<file path="config.mk">
export PLATFORM = asap7
export DESIGN_NAME = ntt_stage_sequencer
export DESIGN_NICKNAME = d
export VERILOG_FILES = /design/src/rtl/ntt_stage_sequencer.sv
export SDC_FILE = /design/constraint.sdc
export NUM_CORES = 1
export LEC_CHECK = 0
export BUFFER_PORTS_ARGS = -buffer_cell BUFx4_ASAP7_75t_R
export CAP_MARGIN = 5
export CELL_PAD_IN_SITES_DETAIL_PLACEMENT = 2
export CELL_PAD_IN_SITES_GLOBAL_PLACEMENT = 2
export CORE_ASPECT_RATIO = 0.8
export CORE_UTILIZATION = 43
export CORNER = BC
export DETAILED_ROUTE_END_ITERATION = 6
export GPL_TIMING_DRIVEN = 0
export PLACE_DENSITY_LB_ADDON = 0.1
export SYNTH_ARGS = -nofsm -noshare
export SYNTH_HDL_FRONTEND = slang
export SYNTH_SLANG_ARGS = --single-unit
</file>
<file path="constraint.sdc">
# times in ps, capacitances in fF
create_clock -name clk -period 470 [get_ports clk]
set_clock_uncertainty 5 [all_clocks]
set_input_delay 117.5 -clock clk [delete_from_list [all_inputs] [get_ports clk]]
set_output_delay 117.5 -clock clk [all_outputs]
set_load 1 [all_outputs]
</file>
<file path="src/rtl/ntt_stage_sequencer.sv">
// Stage/butterfly address sequencer for an in-place DIF NTT.
// Issues read pairs and twiddle addresses and aligns write-back strobes.
module ntt_stage_sequencer #(
    parameter int LOGN        = 8,
    parameter int RD_LAT      = 1,
    parameter int BF_LAT_EVEN = 7,
    parameter int BF_LAT_ODD  = 8
) (
    input  logic            clk,
    input  logic            reset,
    input  logic            start,
    output logic            busy,
    output logic            done,
    output logic [LOGN-1:0] stage,
    output logic            rd_en,
    output logic [LOGN-1:0] rd_addr0,
    output logic [LOGN-1:0] rd_addr1,
    output logic [LOGN-2:0] tw_addr,
    output logic            wr_even_en,
    output logic [LOGN-1:0] wr_even_addr,
    output logic            wr_odd_en,
    output logic [LOGN-1:0] wr_odd_addr
);

    localparam int DE = RD_LAT + BF_LAT_EVEN;
    localparam int DO = RD_LAT + BF_LAT_ODD;
    localparam logic [DE-1:0] EV_MASK = {DE{1'b1}} >> 1;
    localparam logic [DO-1:0] OD_MASK = {DO{1'b1}} >> 1;

    typedef enum logic [1:0] {
        S_IDLE,
        S_RUN,
        S_DRAIN,
        S_DONE
    } state_t;

    state_t          r_state;
    state_t          w_next;
    logic [LOGN-1:0] r_stage;
    logic [LOGN-2:0] r_j;

    logic [LOGN-1:0] r_ev_a [DE];
    logic [DE-1:0]   r_ev_v;
    logic [LOGN-1:0] r_od_a [DO];
    logic [DO-1:0]   r_od_v;

    logic            w_rd;
    logic            w_last_j;
    logic            w_last_stage;
    logic            w_drained;
    logic [LOGN-1:0] w_half;
    logic [LOGN-2:0] w_mask;
    logic [LOGN-2:0] w_off;
    logic [LOGN-1:0] w_a0;
    logic [LOGN-1:0] w_a1;

    assign w_rd         = (r_state == S_RUN);
    assign w_last_j     = &r_j;
    assign w_last_stage = (r_stage == LOGN'(LOGN - 1));
    // True in the cycle carrying the final write: nothing behind the outputs
    assign w_drained    = ~|(r_ev_v & EV_MASK) & ~|(r_od_v & OD_MASK);

    // half = N >> (s+1); off = j mod half; group base = (j - off) * 2
    assign w_half = {1'b1, {(LOGN-1){1'b0}}} >> r_stage;
    assign w_mask = w_half[LOGN-2:0] - (LOGN-1)'(1);
    assign w_off  = r_j & w_mask;
    assign w_a0   = {r_j & ~w_mask, 1'b0} | {1'b0, w_off};
    assign w_a1   = w_a0 + w_half;

    always_comb begin
        w_next = r_state;
        case (r_state)
            S_IDLE:  if (start) w_next = S_RUN;
            S_RUN:   if (w_last_j) w_next = S_DRAIN;
            S_DRAIN: if (w_drained) w_next = w_last_stage ? S_DONE : S_RUN;
            S_DONE:  w_next = S_IDLE;
            default: w_next = S_IDLE;
        endcase
    end

    always_ff @(posedge clk or posedge reset) begin
        if (reset) begin
            r_state <= S_IDLE;
            r_stage <= '0;
            r_j     <= '0;
        end else begin
            r_state <= w_next;
            case (r_state)
                S_IDLE: if (start) begin
                    r_stage <= '0;
                    r_j     <= '0;
                end
                S_RUN:   r_j <= r_j + (LOGN-1)'(1);
                S_DRAIN: if (w_drained && !w_last_stage) begin
                    r_stage <= r_stage + LOGN'(1);
                end
                S_DONE:  r_stage <= '0;
                default: r_stage <= '0;
            endcase
        end
    end

    always_ff @(posedge clk or posedge reset) begin
        if (reset) begin
            r_ev_v <= '0;
            r_od_v <= '0;
            for (int i = 0; i < DE; i++) r_ev_a[i] <= '0;
            for (int i = 0; i < DO; i++) r_od_a[i] <= '0;
        end else begin
            r_ev_v[0] <= w_rd;
            r_ev_a[0] <= w_a0;
            for (int i = 1; i < DE; i++) begin
                r_ev_v[i] <= r_ev_v[i-1];
                r_ev_a[i] <= r_ev_a[i-1];
            end
            r_od_v[0] <= w_rd;
            r_od_a[0] <= w_a1;
            for (int i = 1; i < DO; i++) begin
                r_od_v[i] <= r_od_v[i-1];
                r_od_a[i] <= r_od_a[i-1];
            end
        end
    end

    assign busy         = (r_state != S_IDLE);
    assign done         = (r_state == S_DONE);
    assign stage        = r_stage;
    assign rd_en        = w_rd;
    assign rd_addr0     = w_rd ? w_a0 : '0;
    assign rd_addr1     = w_rd ? w_a1 : '0;
    assign tw_addr      = w_rd ? (w_off << r_stage) : '0;
    assign wr_even_en   = r_ev_v[DE-1];
    assign wr_even_addr = r_ev_v[DE-1] ? r_ev_a[DE-1] : '0;
    assign wr_odd_en    = r_od_v[DO-1];
    assign wr_odd_addr  = r_od_v[DO-1] ? r_od_a[DO-1] : '0;

endmodule

</file>
<file path="asap7_excerpts/config.mk">
# Some lines of asap7/config.mk
# A value set with ?= is a default, which the design's own settings replace.
export DONT_USE_CELLS          = *x1p*_ASAP7* *xp*_ASAP7*
export DONT_USE_CELLS          += SDF* ICG*
export PLACE_DENSITY ?= 0.60
export MIN_ROUTING_LAYER       ?= M2
export MIN_CLK_ROUTING_LAYER   ?= M4
export MAX_ROUTING_LAYER       ?= M7
</file>
<file path="asap7_excerpts/tech.lef">
# Some lines of asap7/lef/asap7_tech_1x_201209.lef
LAYER M1
  TYPE ROUTING ;
  DIRECTION VERTICAL ;
  PITCH 0.036 ;
  WIDTH 0.018 ;
END M1
LAYER M2
  TYPE ROUTING ;
  DIRECTION HORIZONTAL ;
  WIDTH 0.018 ;
  PITCH 0.045 0.036 ;
END M2
LAYER M3
  TYPE ROUTING ;
  DIRECTION VERTICAL ;
  PITCH 0.036 ;
  WIDTH 0.018 ;
END M3
LAYER M4
  TYPE ROUTING ;
  DIRECTION HORIZONTAL ;
  PITCH 0.048 ;
  WIDTH 0.024 ;
END M4
LAYER M5
  TYPE ROUTING ;
  DIRECTION VERTICAL ;
  PITCH 0.048 ;
  WIDTH 0.024 ;
END M5
LAYER M6
  TYPE ROUTING ;
  DIRECTION HORIZONTAL ;
  PITCH 0.064 ;
  WIDTH 0.032 ;
END M6
LAYER M7
  TYPE ROUTING ;
  DIRECTION VERTICAL ;
  PITCH 0.064 ;
  WIDTH 0.032 ;
  TYPE ROUTING ;
  DIRECTION VERTICAL ;
END M7
# Some lines of asap7/lef/asap7sc7p5t_28_R_1x_220121a.lef
SITE asap7sc7p5t
  CLASS CORE ;
  SIZE 0.054 BY 0.270 ;
END asap7sc7p5t
</file>
<file path="asap7_excerpts/setRC.tcl">
# Some lines of asap7/setRC.tcl
# kohm/um and fF/um, for estimates until the routed wires are extracted.
set_layer_rc -layer M2 -resistance 4.62311E-02 -capacitance 1.84542E-01
set_layer_rc -layer M3 -resistance 3.63251E-02 -capacitance 1.53955E-01
set_layer_rc -layer M4 -resistance 2.03083E-02 -capacitance 1.89434E-01
set_layer_rc -layer M5 -resistance 1.93005E-02 -capacitance 1.71593E-01
set_layer_rc -layer M6 -resistance 1.18619E-02 -capacitance 1.76146E-01
set_layer_rc -layer M7 -resistance 1.25311E-02 -capacitance 1.47030E-01
set_wire_rc -signal -resistance 3.23151E-02 -capacitance 1.73323E-01
set_wire_rc -clock -resistance 5.13971E-02 -capacitance 1.44549E-01
</file>
<file path="asap7_excerpts/cells.lib">
/* Excerpt of the cell library that the flow read, with its values unchanged. It holds, for a
   selection of cell families, the type with the most total area after synthesis of the first run.
   Some cells of the worst setup path after synthesis of the first run are included. Delay tables
   are given for some arcs of that path, cut to the rows and columns near its slews and loads. Of an
   arc's conditions, only those that set its delay on the path are kept. Further tables are
   examples, with their first few index points only. Units and nominal conditions, the same in each
   file, are given once. Everything else is left out. */
/* asap7/lib/NLDM/asap7sc7p5t_AO_RVT_FF_nldm_211120.lib.gz */
library (asap7sc7p5t_AO_RVT_FF_nldm_211120) {
  delay_model : table_lookup;
  capacitive_load_unit (1,ff);
  leakage_power_unit : "1pW";
  time_unit : "1ps";
  voltage_unit : "1V";
  nom_temperature : 0;
  nom_voltage : 0.77;
  operating_conditions (PVT_0P77V_0C) {
    process : 1;
    temperature : 0;
    voltage : 0.77;
  }
  lu_table_template (delay_template_7x7_x1) {
    variable_1 : input_net_transition;
    variable_2 : total_output_net_capacitance;
  }
  cell (AO32x1_ASAP7_75t_R) {
    area : 0.11664;
    pin (Y) {
      direction : output;
      function : "(A1 * A2 * A3) + (B1 * B2)";
      max_capacitance : 46.08;
      timing () {
        related_pin : "A2";
        timing_sense : positive_unate;
        timing_type : combinational;
        when : "(A1 * A3 * B1 * !B2)";
        cell_fall (delay_template_7x7_x1) {
          index_1 ("10, 20, 40");
          index_2 ("0.72, 1.44");
          values ( \
            "21.3967, 23.839", \
            "23.6934, 26.1286", \
            "27.67, 30.1385" \
          );
        }
      }
    }
    pin (A1) {
      direction : input;
      capacitance : 0.555933;
    }
    pin (A2) {
      direction : input;
      capacitance : 0.469737;
    }
    pin (A3) {
      direction : input;
      capacitance : 0.517448;
    }
    pin (B1) {
      direction : input;
      capacitance : 0.485909;
    }
    pin (B2) {
      direction : input;
      capacitance : 0.443089;
    }
  }
}
/* asap7/lib/NLDM/asap7sc7p5t_INVBUF_RVT_FF_nldm_220122.lib.gz */
library (asap7sc7p5t_INVBUF_RVT_FF_nldm_211120) {
  lu_table_template (delay_template_7x7_x1) {
    variable_1 : input_net_transition;
    variable_2 : total_output_net_capacitance;
  }
  power_lut_template (power_template_7x7_x1) {
    variable_1 : input_transition_time;
    variable_2 : total_output_net_capacitance;
  }
  cell (BUFx3_ASAP7_75t_R) {
    area : 0.08748;
    pin (Y) {
      direction : output;
      function : "A";
      max_capacitance : 92.16;
      timing () {
        related_pin : "A";
        timing_sense : positive_unate;
        timing_type : combinational;
        cell_rise (delay_template_7x7_x1) {
          index_1 ("5, 10, 20");
          index_2 ("5.76, 11.52");
          values ( \
            "16.1685, 21.4832", \
            "17.6644, 22.9715", \
            "20.3944, 25.6585" \
          );
        }
      }
    }
    pin (A) {
      direction : input;
      capacitance : 0.693513;
    }
  }
  cell (INVx1_ASAP7_75t_R) {
    area : 0.04374;
    leakage_power () {
      value : 32.6162;
    }
    pin (Y) {
      direction : output;
      function : "!A";
      max_capacitance : 46.08;
      internal_power () {
        related_pin : "A";
        rise_power (power_template_7x7_x1) {
          index_1 ("5, 10");
          index_2 ("0.72, 1.44");
          values ( \
            "0.156114, 0.160783", \
            "0.150311, 0.153121" \
          );
        }
      }
    }
    pin (A) {
      direction : input;
      capacitance : 0.683716;
    }
  }
}
/* asap7/lib/NLDM/asap7sc7p5t_OA_RVT_FF_nldm_211120.lib.gz */
library (asap7sc7p5t_OA_RVT_FF_nldm_211120) {
  lu_table_template (delay_template_7x7_x1) {
    variable_1 : input_net_transition;
    variable_2 : total_output_net_capacitance;
  }
  cell (OA211x2_ASAP7_75t_R) {
    area : 0.11664;
    pin (Y) {
      direction : output;
      function : "(A1 * B * C) + (A2 * B * C)";
      max_capacitance : 92.16;
      timing () {
        related_pin : "C";
        timing_sense : positive_unate;
        timing_type : combinational;
        when : "(A1 * A2 * B)";
        cell_fall (delay_template_7x7_x1) {
          index_1 ("5, 10");
          index_2 ("1.44, 2.88");
          values ( \
            "27.1437, 30.0481", \
            "28.6706, 31.5883" \
          );
        }
      }
    }
    pin (A1) {
      direction : input;
      capacitance : 0.541166;
    }
    pin (A2) {
      direction : input;
      capacitance : 0.570419;
    }
    pin (B) {
      direction : input;
      capacitance : 0.437017;
    }
    pin (C) {
      direction : input;
      capacitance : 0.447261;
    }
  }
}
/* asap7/lib/NLDM/asap7sc7p5t_SIMPLE_RVT_FF_nldm_211120.lib.gz */
library (asap7sc7p5t_SIMPLE_RVT_FF_nldm_250407) {
  lu_table_template (delay_template_7x7) {
    variable_1 : input_net_transition;
    variable_2 : total_output_net_capacitance;
  }
  cell (AND2x2_ASAP7_75t_R) {
    area : 0.08748;
    cell_leakage_power : 91.3895;
    leakage_power () {
      value : 91.3895;
    }
    pin (Y) {
      direction : output;
      function : "(A * B)";
      max_capacitance : 92.16;
    }
    pin (A) {
      direction : input;
      capacitance : 0.565527;
    }
    pin (B) {
      direction : input;
      capacitance : 0.577011;
    }
  }
  cell (NAND3x1_ASAP7_75t_R) {
    area : 0.16038;
    pin (Y) {
      direction : output;
      function : "(!A) + (!B) + (!C)";
      max_capacitance : 46.08;
      timing () {
        related_pin : "C";
        timing_sense : negative_unate;
        timing_type : combinational;
        cell_fall (delay_template_7x7) {
          index_1 ("10, 20");
          index_2 ("2.88, 5.76");
          values ( \
            "12.0275, 17.721", \
            "13.3538, 19.1891" \
          );
        }
      }
    }
    pin (A) {
      direction : input;
      capacitance : 1.42068;
    }
    pin (B) {
      direction : input;
      capacitance : 1.38196;
    }
    pin (C) {
      direction : input;
      capacitance : 1.33341;
    }
  }
  cell (NOR2x1_ASAP7_75t_R) {
    area : 0.08748;
    cell_leakage_power : 45.8729;
    leakage_power () {
      value : 45.8729;
    }
    pin (Y) {
      direction : output;
      function : "(!A * !B)";
      max_capacitance : 46.08;
    }
    pin (A) {
      direction : input;
      capacitance : 1.08944;
    }
    pin (B) {
      direction : input;
      capacitance : 1.10419;
    }
  }
}
/* asap7/lib/NLDM/asap7sc7p5t_SEQ_RVT_FF_nldm_220123.lib */
library (asap7sc7p5t_SEQ_RVT_FF_nldm_220123) {
  power_lut_template (passive_power_template_7x1) {
    variable_1 : input_transition_time;
  }
  cell (DFFASRHQNx1_ASAP7_75t_R) {
    area : 0.37908;
    leakage_power () {
      value : 190.671;
    }
    pin (QN) {
      direction : output;
      function : "IQN";
      max_capacitance : 46.08;
    }
    pin (CLK) {
      direction : input;
      capacitance : 0.503152;
      internal_power () {
        when : "(!D * !RESETN * !SETN * !QN)";
        rise_power (passive_power_template_7x1) {
          index_1 ("5, 10, 20");
          values ( \
            "0.3345, 0.32966, 0.324972" \
          );
        }
      }
    }
    pin (D) {
      direction : input;
      capacitance : 0.623429;
    }
    pin (RESETN) {
      direction : input;
      capacitance : 0.802909;
    }
    pin (SETN) {
      direction : input;
      capacitance : 1.16446;
    }
    ff (IQN,IQNN) {
      clear : "!SETN";
      clocked_on : "CLK";
      next_state : "!D";
      preset : "!RESETN";
    }
  }
}
</file>
### Cells and area after synthesis of the first run, for the excerpt's cell types

Cells by type:

| cell | count | area of all instances (sq um) |
|---|---|---|
| DFFASRHQNx1 | 162 | 61.411 |
| INVx1 | 151 | 6.605 |
| AND2x2 | 30 | 2.624 |
| NOR2x1 | 27 | 2.362 |
| AO32x1 | 5 | 0.583 |
| OA211x2 | 5 | 0.583 |
| NAND3x1 | 2 | 0.321 |
| BUFx3 | 3 | 0.262 |
| other types (26) | 128 | 12.699 |
| all cells | 513 | 87.451 |

### Slew, load and delay along the worst setup path after synthesis of the first run

No wires, ideal clock.

| start of the path | value |
|---|---|
| path kind | register -> output |
| launch clock arrival | 0.0 ps |

Arcs:

| cell | timing arc | edge in and out | slew at the input (ps) | load (fF) | arc delay (ps) |
|---|---|---|---|---|---|
| DFFASRHQNx1 | CLK -> QN | rise -> rise | 0.0 | 4.76 | 51.1 |
| AND4x1 | C -> Y | rise -> rise | 38.1 | 0.69 | 25.3 |
| BUFx3 | A -> Y | rise -> rise | 10.7 | 6.77 | 18.8 |
| NAND3x1 | C -> Y | rise -> fall | 16.7 | 3.99 | 15.1 |
| AO32x1 | A2 -> Y | fall -> fall | 24.1 | 0.49 | 23.7 |
| AO221x1 | A2 -> Y | fall -> fall | 7.7 | 0.44 | 20.6 |
| OA211x2 | C -> Y | fall -> fall | 7.5 | 1.00 | 27.0 |

| end of the path | value |
|---|---|
| data arrival time | 181.7 ps |
| required time | 347.5 ps |
| path slack | 165.8 ps |

==> results of run 1 <==
## final timing paths
check / depth (start not counted) / endpoint / from / slack, ps
min: 1 / r_od_a[21]$_DFF_PP0_ / r_od_a[29]$_DFF_PP0_ / 21
max in group asynchronous: 5 / r_ev_a[49]$_DFF_PP0_ / reset / 289
max reg2reg: 6 / stage[7]$_DFFE_PP0P_ / r_od_v[7]$_DFF_PP0_ / 228
max: 7 / tw_addr[5] / stage[5]$_DFFE_PP0P_ / 66
min in group asynchronous: 2 / r_od_a[5]$_DFF_PP0_ / reset / 49
min reg2reg: 1 / r_od_a[21]$_DFF_PP0_ / r_od_a[29]$_DFF_PP0_ / 21
## power by group through the flow
stage / Clock (mW) / Combinational, mW / Sequential (mW)
global route: 0.470 / 0.492 / 0.699
detailed placement: 0 / 0.466 / 0.703
CTS: 0.454 / 0.469 / 0.694
finish: 0.446 / 0.465 / 0.692
floorplan: 0 / 0.343 / 0.699
global placement: 0 / 0.453 / 0.704
## state kept, by name, indices dropped and copies added (netlist names)
| name | cells |
|---|---|
| r_ev_a | 64 |
| r_j | 7 |
| r_od_a | 72 |
| r_od_v | 9 |
| r_state | 2 |
| stage | 8 |
## kinds of logic after synthesis
kind of cell	count (synthesis)	share of synthesized area
buf+inv	172	0.0942
simple gates	111	0.120
other cells	1	0.000500
compound gates	67	0.0832
flops	162	0.702
## per-layer routing
layer  share of wire  routed length, µm
M2              0.35                546
M3              0.56                868
M4             0.063                 97
M5             0.018                 28
M6                 0                  0
M7                 0                  0
## metrics by stage
stage	instances	hold slack, ps	power, mW	TNS (ps)
5_1_grt	854	22.4	1.66	0
2_1_floorplan	674	25.8	1.04	0
4_1_cts	854	22.9	1.62	0
6_report	854	21.4	1.60	0
3_3_place_gp	820	25.9	1.16	-6230
3_5_place_dp	823	26.3	1.17	0
## worst max-delay path: cells and delay by family, from the launching register on
kind | cells | cell delay (ps)
buffers and inverters | 2 | 38
flip-flops | 1 | 58
AND/OR/NAND/NOR | 2 | 44
AO/OA/AOI/OAI | 3 | 76
## layout by cell type (no fill, tap or decap), types with 4 or more instances in the layout
cell         count
DFFASRHQNx1    162
TIEHIx1        162
INVx1          150
BUFx4           55
AND2x2          30
NOR2x1          27
AO21x1          22
BUFx2           18
BUFx10          16
OA21x2          15
AND3x1          11
NAND2x1          8
AND4x1           8
OR4x1            7
OR2x2            6
OAI21x1          5
AO32x1           5
AOI21x1          5
OA211x2          5
OR3x1            4
INVx3            4
INVx5            4
## layout make-up
class / instances / area, µm² / share of cell area
buffer: 20 / 1.57 / 0.0145
clock buffer: 21 / 3.92 / 0.0362
clock inverter: 10 / 0.889 / 0.00820
inverter: 152 / 6.69 / 0.0617
multi-input combinational: 178 / 17.8 / 0.164
sequential: 162 / 61.4 / 0.566
tap: 92 / 2.68 / 0.0247
tie: 162 / 7.09 / 0.0653
timing repair buffer: 57 / 6.47 / 0.0597
==> impl_metrics.ini, run 1 <==
[run_status]
run_status = completed

[worst_setup_path]
worstPathCellList = AND4x1 -> BUFx3 -> NAND3x1 -> AO32x1 -> AO221x1 -> OA211x2 -> BUFx4
path_max_fanout = 10
worstPathRequired_ps = 348
max_stage_delay_ps = 58
crit_type = register to primary output
cp-start-kind = register
cpMaxStageDelayCell = DFFASRHQNx1
arrival_ps = 282
endpoint_kind = primary output

[clock_tree]
cts_buffers = 17
cts_root_buffer = BUFx4
cts_tree = built
htreeDepth = 4
clk_latency_ps = 63
cts_buffer_depth = 2
cts_resized = 0
cts_setup_buffers = 0
cts.sinks = 162
clk_pin_slew_ps = 15
ctsHoldBuffers = 0

[synth]
synthTopCellsByArea = DFFASRHQNx1 (70%), INVx1 (7.6%), AND2x2 (3.0%)
synth-seq-cells = 162
yosysWarnings = 1
synth_area_leader_cell = DFFASRHQNx1
ys_types = 34
synth_cells = 513
ys_seq_area_frac = 0.702
yosys_most_used_dff = DFFASRHQNx1
synth_common_cells = DFFASRHQNx1 (162), INVx1 (151), AND2x2 (30), NOR2x1 (27), AO21x1 (22)
synth_area_um2 = 87.5
synth_top_area_share = 0.702
async_reset_ff_frac = 1.00
synth.most_common_cell = DFFASRHQNx1
syn_area_per_cell_um2 = 0.170

[die]
start_util = 0.444
core_area_um2 = 197
die_area_um2 = 265
row_count = 46
die_h_um = 14.8
io_pins = 55
fp.dieW_um = 17.9

[timing]
setup_viol = 0
min_period_ps = 404
slew_headroom = 0.702
tightestPinTransition_ps = 95.4
min_period_over_period = 0.860
fin_ws_ps = 65.6
fmax_ghz = 2.47
hold_viol = 0
rsz0062_at_grt = false
timing.final.max_slew_violations = 0

[global_route]
grt-busiest-layer = M3
gr-total-overflow = 0
use_m2 = 0.153
grt_max_degree = 64
grtUsageTotal = 0.0766
grt_pass1_wl_um = 2560
grt_pass1_vias = 5150
m3_usage = 0.174
globalRoutem4Util = 0.0267

[finish]
final_layout_size_suffix_gt1_frac = 0.227
stdcell_area_um2 = 108
n_antenna_cell = 0
syn_to_final_growth_pct = 24.1
fillCellCount = 1265
utilization = 0.550
nets = 753

[power_and_ir_drop]
p_clk_frac = 0.278
vdd_drop_max_uv = 4690
p_leak_nw = 44.9
combPwrFrac = 0.290
p_sw_uw = 523
intPower_mw = 1.08
power_density_mw_per_mm2 = 14800
sw_frac_of_total = 0.326
p_seq_frac = 0.431

[placed_design]
numPortBuffers = 54
gp_congestion = 0.555
placed_cell_area_um2 = 104
dp_hpwl_um = 1090
dp_slack_ps = 134

[routing]
ant_nets = 0
drc_errors = 0
wire_per_inst_um = 1.80
vias = 5014
dr.first_iter.drc_count = 120
dr.pass1.iters = 3
drt-total-wl_um = 1540
viasPerCell = 5.87

[run]
cap_viol_max_count = 0

[hold_path]
worstHoldPathType = register to register
Power figures use the tool's default switching activity.
==> inputs of run 2 (changes only) <==
Clock period 470 ps to 402 ps, I/O delays scaled along.
==> impl_metrics.ini, run 2 (synthesis results as in run 1) <==
[run_status]
run_status = completed

[hold_path]
hp-start = r_ev_a[32]$_DFF_PP0_
min_to = r_ev_a[24]$_DFF_PP0_
worstHoldPathType = register to register
min_path_cells = 1

[power_and_ir_drop]
p_leak_nw = 45.2
vdd_drop_max_uv = 4840
power_density_mw_per_mm2 = 17500

[die]
io_pins = 55
core_area_um2 = 197
die_area_um2 = 265
row_count = 46
start_util = 0.444
die_h_um = 14.8
fp.dieW_um = 17.9

[timing]
rsz0062_at_grt = false
min_period_over_period = 0.962
hold_viol = 0
slew_headroom = 0.629
min_period_ps = 387
setup_viol = 0
tightestPinTransition_ps = 119
hold-worst-slack_ps = 22.4
setup-tns-final_ps = 0
timing.final.max_slew_violations = 0
fmax_ghz = 2.59

[routing]
dr.first_iter.drc_count = 91
dr.pass1.iters = 4
drc_errors = 0
wire_per_inst_um = 1.85
drt-total-wl_um = 1580
viasPerCell = 5.87
ant_nets = 0
vias = 5012

[finish]
final_layout_size_suffix_gt1_frac = 0.227
fillCellCount = 1285
n_antenna_cell = 0
multi_input_area_um2 = 17.8
largest_register_ffs = 72
top_register = r_od_a
nets = 752
stdcell_area_um2 = 110
regArea_um2 = 61.4
syn_to_final_growth_pct = 25.5
final_cell_mix = DFFASRHQNx1 (162), TIEHIx1 (162), INVx1 (150)
utilization = 0.556
reg_top3 = r_od_a (72), r_ev_a (64), r_od_v (9)

[clock_tree]
cts_setup_buffers = 0
htreeDepth = 4
clk_pin_slew_ps = 15
cts_tree = built
cts_buffers = 17
clk_latency_ps = 63
cts_root_buffer = BUFx4
ctsHoldBuffers = 0
cts.sinks = 162
cts_buffer_depth = 2
cts_resized = 0

[global_route]
grt_pass1_vias = 5045
gr-total-overflow = 0
grtUsageTotal = 0.0771
grt_max_degree = 64
grt_pass1_wl_um = 2570

[worst_setup_path]
rr_worst_depth = 6
timing.rr.start = r_od_v[7]$_DFF_PP0_
r2r_setup_slack_ps = 162
worst_r2r_endpoint = stage[7]$_DFFE_PP0P_
max_stage_delay_ps = 39
cpMaxStageDelayCell = DFFASRHQNx1
worstPathRequired_ps = 297
crit_type = register to primary output
arrival_ps = 281
endpoint_kind = primary output
cp-start-kind = register
worstPathCellList = BUFx2 -> INVx1 -> BUFx3 -> NAND3x1 -> AO32x1 -> AO221x1 -> OA211x2 -> BUFx4
path_max_fanout = 10

[placed_design]
numPortBuffers = 54
dp_hpwl_um = 1070
gp_congestion = 0.558
placed_cell_area_um2 = 103

[run]
cap_viol_max_count = 0
## run 2: metrics by stage
step	worst slack, ps	power (mW)	std cells
floorplan	115	1.22	674
detailed placement	81.5	1.36	822
CTS	13.9	1.94	854
finish	15.4	1.92	854
global placement	83.2	1.35	820
global route	3.07	1.99	854
## run 2: final cells by class
type | count | share of cell area
repair buffers | 56 | 0.0561
flip-flops and latches | 162 | 0.560
inverters | 152 | 0.0610
clock inverters | 12 | 0.0215
tie cells | 162 | 0.0646
clock buffers | 20 | 0.0365
well taps | 92 | 0.0244
plain buffers | 20 | 0.0144
multi-input cells | 178 | 0.162
## run 2: critical path, delay by kind of cell, from the launching register on
family | cells | cell delay [ps]
buf+inv | 4 | 83
compound gates | 3 | 75
simple gates | 1 | 19
flops | 1 | 39
## run 2: how the worst max path moves through the flow
| stage | start | to | slack, ps | cells after the start |
|---|---|---|---|---|
| 2_1_floorplan | stage[5]$_DFFE_PP0P_ | tw_addr[5] | 115 | 6 |
| 3_3_place_gp | stage[2]$_DFFE_PP0P_ | rd_addr1[2] | 83 | 9 |
| 3_5_place_dp | stage[2]$_DFFE_PP0P_ | rd_addr1[2] | 82 | 9 |
| 4_1_cts | stage[2]$_DFFE_PP0P_ | rd_addr1[2] | 14 | 9 |
| 5_1_grt | stage[2]$_DFFE_PP0P_ | rd_addr1[2] | 3 | 9 |
| 6_report | stage[2]$_DFFE_PP0P_ | tw_addr[5] | 15 | 8 |
## run 2: power breakdown
group	switching, mW	internal [mW]	leakage, nW	total, mW
Sequential	0.0686	0.740	17.3	0.809
Clock	0.264	0.305	4.92	0.570
Combinational	0.305	0.238	23.0	0.543
Total	0.638	1.28	45.2	1.92
## run 2: metal layers
metal / part of all wire / up-vias / routed length [µm] / global-route usage
M7: 0 / - / 0 / 0
M6: 0 / 0 / 0 / 0
M5: 0.023 / 0 / 36 / 0.0238
M4: 0.068 / 46 / 107 / 0.0227
M3: 0.56 / 200 / 880 / 0.174
M2: 0.35 / 2921 / 553 / 0.154
M1: - / 1845 / - / -
==> inputs of run 3 (changes only) <==
Settings changed: GPL_TIMING_DRIVEN 0 to 1.
==> impl_metrics.ini, run 3 (synthesis results as in run 1) <==
[run_status]
run_status = completed

[global_route]
grt_pass1_wl_um = 2530
grtUsageTotal = 0.0767
grt_max_degree = 54
gr-total-overflow = 0
grt_pass1_vias = 5001

[run]
cap_viol_max_count = 0

[finish]
reg_top3 = r_od_a (72), r_ev_a (64), r_od_v (9)
final_layout_size_suffix_gt1_frac = 0.212
n_antenna_cell = 0
stdcell_area_um2 = 108
nets = 736
syn_to_final_growth_pct = 23.6
largest_register_ffs = 72
top_register = r_od_a
utilization = 0.548
final_cell_mix = DFFASRHQNx1 (162), TIEHIx1 (162), INVx1 (150)
fin_cells = 838

[routing]
dr.pass1.iters = 3
wire_per_inst_um = 1.88
drt-total-wl_um = 1580
vias = 4903
wl_m4_um = 103
ant_nets = 0
drc_errors = 0
viasPerCell = 5.85
dr.first_iter.drc_count = 96
wl_m2_um = 552
wl_m3_um = 892

[clock_tree]
cts_setup_buffers = 0
cts_resized = 0
ctsHoldBuffers = 0
htreeDepth = 4
clk_pin_slew_ps = 15
cts.sinks = 162
cts_buffer_depth = 2
cts_buffers = 17
cts_root_buffer = BUFx4
clk_latency_ps = 63
cts_tree = built

[worst_setup_path]
arrival_ps = 285
worstPathRequired_ps = 297
endpoint_kind = primary output
crit_start = stage[5]$_DFFE_PP0P_
cp-start-kind = register
crit_type = register to primary output
rr_worst_depth = 5
path_max_fanout = 10
timing.rr.start = r_od_v[7]$_DFF_PP0_

[die]
row_count = 46
core_area_um2 = 197
io_pins = 55
start_util = 0.444
die_h_um = 14.8
fp.dieW_um = 17.9
die_area_um2 = 265

[timing]
fmax_ghz = 2.56
hold_viol = 0
min_period_over_period = 0.971
rsz0062_at_grt = false
min_period_ps = 390
timing.final.max_slew_violations = 0
setup_viol = 0
setup-tns-final_ps = 0
slew_headroom = 0.520
tightestPinTransition_ps = 153

[placed_design]
dp_cells = 806
gp_congestion = 0.568
placed_cell_area_um2 = 102
numPortBuffers = 54
dp_hpwl_um = 1080

[hold_path]
worstHoldPathType = register to register
hp-start = r_od_a[26]$_DFF_PP0_
min_path_cells = 1

[power_and_ir_drop]
p_leak_nw = 43.4
vdd_drop_max_uv = 6420
power_density_mw_per_mm2 = 17500
p_total_mw = 1.89
==> run 3: cell count changes in the layout (fill, tap and decap cells not counted), sizes merged <==
| cell | previous run | this run |
|---|---|---|
| BUF | 96 | 80 |
==> run 3: path summary, 6_finish.rpt <==
check                                  endpoint  slack [ps]
setup / recovery                     tw_addr[5]          12
hold / removal             r_od_a[18]$_DFF_PP0_          21
setup reg to reg           stage[7]$_DFFE_PP0P_         146
hold reg to reg            r_od_a[18]$_DFF_PP0_          21
max in group asynchronous  r_ev_a[38]$_DFF_PP0_         235
min in group asynchronous   r_ev_a[6]$_DFF_PP0_          50
==> run 3: where the power goes <==
| group | switching (mW) | internal, mW |
|---|---|---|
| clock | 0.261 | 0.298 |
| combinational | 0.263 | 0.222 |
| sequential | 0.105 | 0.740 |
==> run 3: through the flow <==
| stage | setup slack, ps | hold slack, ps |
|---|---|---|
| after floorplan | 115 | 25.8 |
| after global placement | 80.9 | 25.9 |
| after detailed placement | 75.4 | 26.3 |
| after CTS | 6.55 | 23.0 |
| after global routing | 1.66 | 22.4 |
| final | 11.8 | 21.4 |
==> run 3: per-layer routing <==
layer  vias up  share of wire  GRT usage
M7           -              0          0
M6           0              0          0
M5           0          0.018     0.0166
M4          34          0.065     0.0285
M3         174           0.57      0.173
M2        2882           0.35      0.155
M1        1813              -          -
==> run 3: critical path: stages (launching register included) <==
cell	delay (ps)
DFFASRHQNx1	58
AND4x2	44
NAND3x1	19
AO32x1	28
AO221x1	22
OA211x2	27
BUFx4	19
==> run 3: final cells by class <==
type / count / area, µm²
Clock buffer: 20 / 3.95
Clock inverter: 12 / 2.33
Fill cell: 1288 / 89.1
Inverter: 152 / 6.69
Multi-Input combinational cell: 178 / 17.8
Sequential cell: 162 / 61.4
Tap cell: 92 / 2.68
Tie cell: 162 / 7.09
Timing Repair Buffer: 60 / 6.15
